**src/rtl/data_mem_responder.sv**
```systemverilog
// Single-port data memory behind a valid/ready request/response handshake.
// It serves one load or store at a time after a fixed access latency and flags out-of-range addresses.
module data_mem_responder #(
    parameter int DATA_W      = 8,
    parameter int ADDR_W      = 8,
    parameter int DEPTH       = 256,
    parameter int WAIT_CYCLES = 2
) (
    input  logic              clk,
    input  logic              rst,
    input  logic              req_valid,
    output logic              req_ready,
    input  logic              req_we,
    input  logic [ADDR_W-1:0] req_addr,
    input  logic [DATA_W-1:0] req_wdata,
    output logic              resp_valid,
    input  logic              resp_ready,
    output logic [DATA_W-1:0] resp_rdata,
    output logic              resp_err
);

    localparam int CNT_W = (WAIT_CYCLES > 0) ? $clog2(WAIT_CYCLES + 1) : 1;

    typedef enum logic [1:0] {
        IDLE,
        BUSY,
        RESP
    } state_t;

    state_t            state;
    logic [CNT_W-1:0]  cnt;
    logic              lat_we;
    logic [ADDR_W-1:0] lat_addr;
    logic [DATA_W-1:0] lat_wdata;
    logic [DATA_W-1:0] mem [DEPTH];
    logic              in_range;
    logic              access;

    assign in_range = ({1'b0, lat_addr} < (ADDR_W + 1)'(DEPTH));
    assign access   = (state == BUSY) && (cnt == '0);

    // Storage is deliberately left out of reset; a reset forces IDLE, which blocks any pending write.
    always_ff @(posedge clk) begin
        if (access && lat_we && in_range) begin
            mem[lat_addr] <= lat_wdata;
        end
    end

    // Request/response control; outputs are registered and only change on state transitions.
    always_ff @(posedge clk or posedge rst) begin
        if (rst) begin
            state      <= IDLE;
            req_ready  <= 1'b1;
            resp_valid <= 1'b0;
            resp_rdata <= '0;
            resp_err   <= 1'b0;
            cnt        <= '0;
            lat_we     <= 1'b0;
            lat_addr   <= '0;
            lat_wdata  <= '0;
        end else begin
            case (state)
                IDLE: begin
                    if (req_valid) begin
                        lat_we    <= req_we;
                        lat_addr  <= req_addr;
                        lat_wdata <= req_wdata;
                        cnt       <= CNT_W'(WAIT_CYCLES);
                        req_ready <= 1'b0;
                        state     <= BUSY;
                    end
                end
                BUSY: begin
                    if (cnt != '0) begin
                        cnt <= cnt - CNT_W'(1);
                    end else begin
                        resp_valid <= 1'b1;
                        state      <= RESP;
                        if (!in_range) begin
                            resp_err   <= 1'b1;
                            resp_rdata <= '0;
                        end else if (lat_we) begin
                            resp_err   <= 1'b0;
                            resp_rdata <= '0;
                        end else begin
                            resp_err   <= 1'b0;
                            resp_rdata <= mem[lat_addr];
                        end
                    end
                end
                RESP: begin
                    if (resp_ready) begin
                        resp_valid <= 1'b0;
                        req_ready  <= 1'b1;
                        state      <= IDLE;
                    end
                end
                default: begin
                    state     <= IDLE;
                    req_ready <= 1'b1;
                end
            endcase
        end
    end

endmodule

```
**config.mk**
```make
export PLATFORM = ihp-sg13g2
export DESIGN_NAME = data_mem_responder
export DESIGN_NICKNAME = d
export VERILOG_FILES = /design/src/rtl/data_mem_responder.sv
export SDC_FILE = /design/constraint.sdc
export NUM_CORES = 2
export LEC_CHECK = 0
export CORE_UTILIZATION = 45
export CTS_CLUSTER_DIAMETER = 30
export CTS_CLUSTER_SIZE = 6
export DETAILED_ROUTE_END_ITERATION = 10
export DONT_BUFFER_PORTS = 1
export PLACE_DENSITY = 0.67
export SLEW_MARGIN = 10
export SYNTH_ARGS = -nofsm -noshare
export SYNTH_HDL_FRONTEND = slang
export SYNTH_SLANG_ARGS = --single-unit
```
**constraint.sdc**
```tcl
create_clock -name clk -period 1.9 [get_ports clk]
set_input_delay 0.38 -clock clk [delete_from_list [all_inputs] [get_ports clk]]
set_output_delay 0.38 -clock clk [all_outputs]
set_load 0.02 [all_outputs]
```
==> flow_summary.toml <==
[critical_path]
setup.worst_path.start = "lat_addr[0]"
rr_worst_depth = 10
crit_path_end_kind = "flip-flop"
r2r-start = "lat_addr[0]"
startpoint_type = "flip-flop"
crit_family = "buffers and inverters"
r2r_slack_ns = -0.25
crit_path_max_incr_delay_ns = 0.42
rr_endpoint = "resp_rdata[6]"
crit_arrival_ns = 2.51
path_max_fanout = 8
cp.buffers_inverters = 4
crit_chain = "buf_4, buf_8, buf_8, mux4_1, mux2_2, a22oi_1, nand4_1, buf_4, a221oi_1, o21ai_1"
cp.required_ns = 2.26
worst_path_max_delay_cell = "nand4_1"
crit_cells = 10
worst-setup-path-type = "reg -> reg"

[synthesis]
synthTopCellsByArea = "dfrbpq_1 56%, mux2_1 21%, mux4_1 11%"
netlist_instances = 6507
yosysTopAreaCell = "dfrbpq_1"
synth_area_per_cell_sq_um = 28.1
yosysSeqAreaShare = 0.556
netlist-cell-type-count = 39
netlist_area_sq_mm = 0.183
synth_top_area_frac = 0.556
synth_flop_cell = "dfrbpq_1"
ys_top_cells_by_count = "2,143 x mux2_1, 2,079 x dfrbpq_1, 520 x mux4_1"
synth-seq-cells = 2079
yosys_warnings = 1
synth_most_common_cell = "mux2_1"

[floorplanning]
coreArea_sq_mm = 0.405
rows = 168
die_area_sq_mm = 0.453
nWellTaps = 0
die_y_microns = 673
start_util = 0.452
die_w_microns = 673
num_io_pins = 32

[worst_hold_path]
hold_path_end = "mem[178][6]"
hold_path_class = "reg -> reg"
min_from = "mem[178][6]"
hold_depth = 1

[global_routing]
grt_overflow = 0
grt_pass1_wl_microns = 581000
grt.busiest_layer = "Metal2"
grt_max_degree = 17
grt_util_metal4 = 0.00535
grt_usage = 0.113
gr-usage-metal3 = 0.185
gr-usage-metal2 = 0.266
grt_antenna_before_repair = 9
grt_pass1_vias = 68007

[power_and_ir_drop]
pwr-share-seq = 0.343
ir_drop_v = 0.0174
p_sw_mw = 42.5
internal_power_mw = 149
swShare = 0.221
p_clk_frac = 0.444
leakagePower_nw = 12400
p_comb_frac = 0.213
p_per_area_mw_per_mm2 = 782

[routing]
wire_per_inst_microns = 38.8
via_per_inst = 5.98
drt_iter0_markers = 3316
postRouteAntennaNets = 0
vias = 62525
routed_wl_microns = 406000
drtPass1Iterations = 5
drcViolationCount = 0

[sta]
worst_pin_slew_ns = 0.637
setup_violations = 8
fin_crit_sh = 1.13
slew_headroom = 0.746
max_clock_freq_mhz = 466
maxSlewViolCount = 0
hold_viol = 0
skew_ns = 0.0259
drv_fanout = 1
fin_ws_ns = -0.247
finalCriticalPeriod_ns = 2.15
rsz0062_at_grt = "yes"

[cts]
cts_root_buffer = "buf_16"
cts.clk_slew.worst_paths_ns = 0.02
clk_latency_ns = 0.49
cts_buffers = 731
cts_tree = "done"
h-tree-depth = 7
cts_sinks = 2079
cts_buffer_depth = 4

[layout]
instances_no_fill = 10464
fin_util = 0.606
fill_cells = 18054
final_nets = 10034
final_layout_size_suffix_gt1_frac = 0.205
syn_to_final_growth_pct = 34.0

[placed_design]
port_buffers = 0
place_hpwl_microns = 298000
globalplace.congestion = 0.505
dp.cells = 9185

[status]
outcome = "finished, violations left"
violations = "fanout limit, setup timing"

[job]
cap_violations = 0
## sequential cells by signal, indices dropped and copies added, names as in the netlist
name	flops
lat_we	1
state	2
resp_valid	1
req_ready	1
mem	2048
lat_addr	8
lat_wdata	8
cnt	2
resp_rdata	8
## kinds of logic (layout without fill, tap and decap cells)
family	Yosys count	count (layout)	synth area share
buffers and inverters	809	2718	0.0727
flip-flops	2079	2079	0.556
AND/OR/NAND/NOR	680	680	0.0349
other	2	2050	0.0000793
multiplexers	2664	2664	0.321
AO/OA/AOI/OAI	273	273	0.0156
## stage by stage
step | hold slack [ns] | setup TNS [ns] | total power [mW] | setup slack, ns | cell area (sq um)
after floorplan | 0.288 | 0 | 93.3 | 0.457 | 198000
after global placement | 0.307 | -12.42 | 105 | -0.365 | 204000
after detailed placement | 0.308 | -17.94 | 105 | -0.348 | 204000
after CTS | 0.217 | -1.33 | 191 | -0.286 | 244000
after global routing | 0.198 | -1.61 | 196 | -0.322 | 245000
final | 0.313 | -0.946 | 192 | -0.247 | 245000
## final cells by class
class	count	area [sq um]	share of cell area
Sequential cell	2079	102000	0.415
Multi-Input combinational cell	3617	68200	0.278
Clock buffer	864	37500	0.153
Timing Repair Buffer	1522	20800	0.0847
Tie cell	2049	14900	0.0606
Clock inverter	319	2090	0.00853
Inverter	13	88.9	0.000362
Antenna cell	1	5.44	0.0000222
## power groups by stage
stage / sequential, mW / combinational [mW] / clock [mW]
5_1_grt: 66.1 / 42.8 / 87.5
2_1_floorplan: 65.3 / 28.0 / 0
6_report: 65.8 / 40.9 / 85.2
4_1_cts: 65.8 / 39.9 / 85.3
3_3_place_gp: 66.1 / 38.7 / 0
3_5_place_dp: 66.2 / 39.0 / 0
## placed cells by master, fill, tap and decap left out, drive strengths merged, types with 49 or more instances in the layout
cell	n
nand2	315
inv	332
a21oi	49
nand2b	90
nor2	67
nand3	66
tiehi	2048
buf	2367
o21ai	110
a22oi	61
dfrbpq	2079
mux2	2144
mux4	520
## what timing repair did
item / CTS / global route
pin swaps: 30 / 47
gates resized for setup: 97 / 93
setup buffers: 30 / 47
endpoints found under the hold margin: 23 / 0
hold buffers: 19 / 0
gates cloned: 0 / 0
endpoints found under the setup margin: 562 / 628
## worst max-delay path by stage
stage                          endpoint  slack [ns]
after floorplan           resp_rdata[6]        0.46
after global placement    resp_rdata[6]       -0.36
after detailed placement  resp_rdata[6]       -0.35
after CTS                 resp_rdata[6]       -0.29
after global routing      resp_rdata[6]       -0.32
final                     resp_rdata[6]       -0.25
## metal layers
metal / vias up / wire (microns)
Metal4: 48 / 13700
Metal5: - / 1130
Metal3: 1268 / 182000
Metal2: 29636 / 210000
Metal1: 31573 / -
Power figures use the tool's default switching activity.
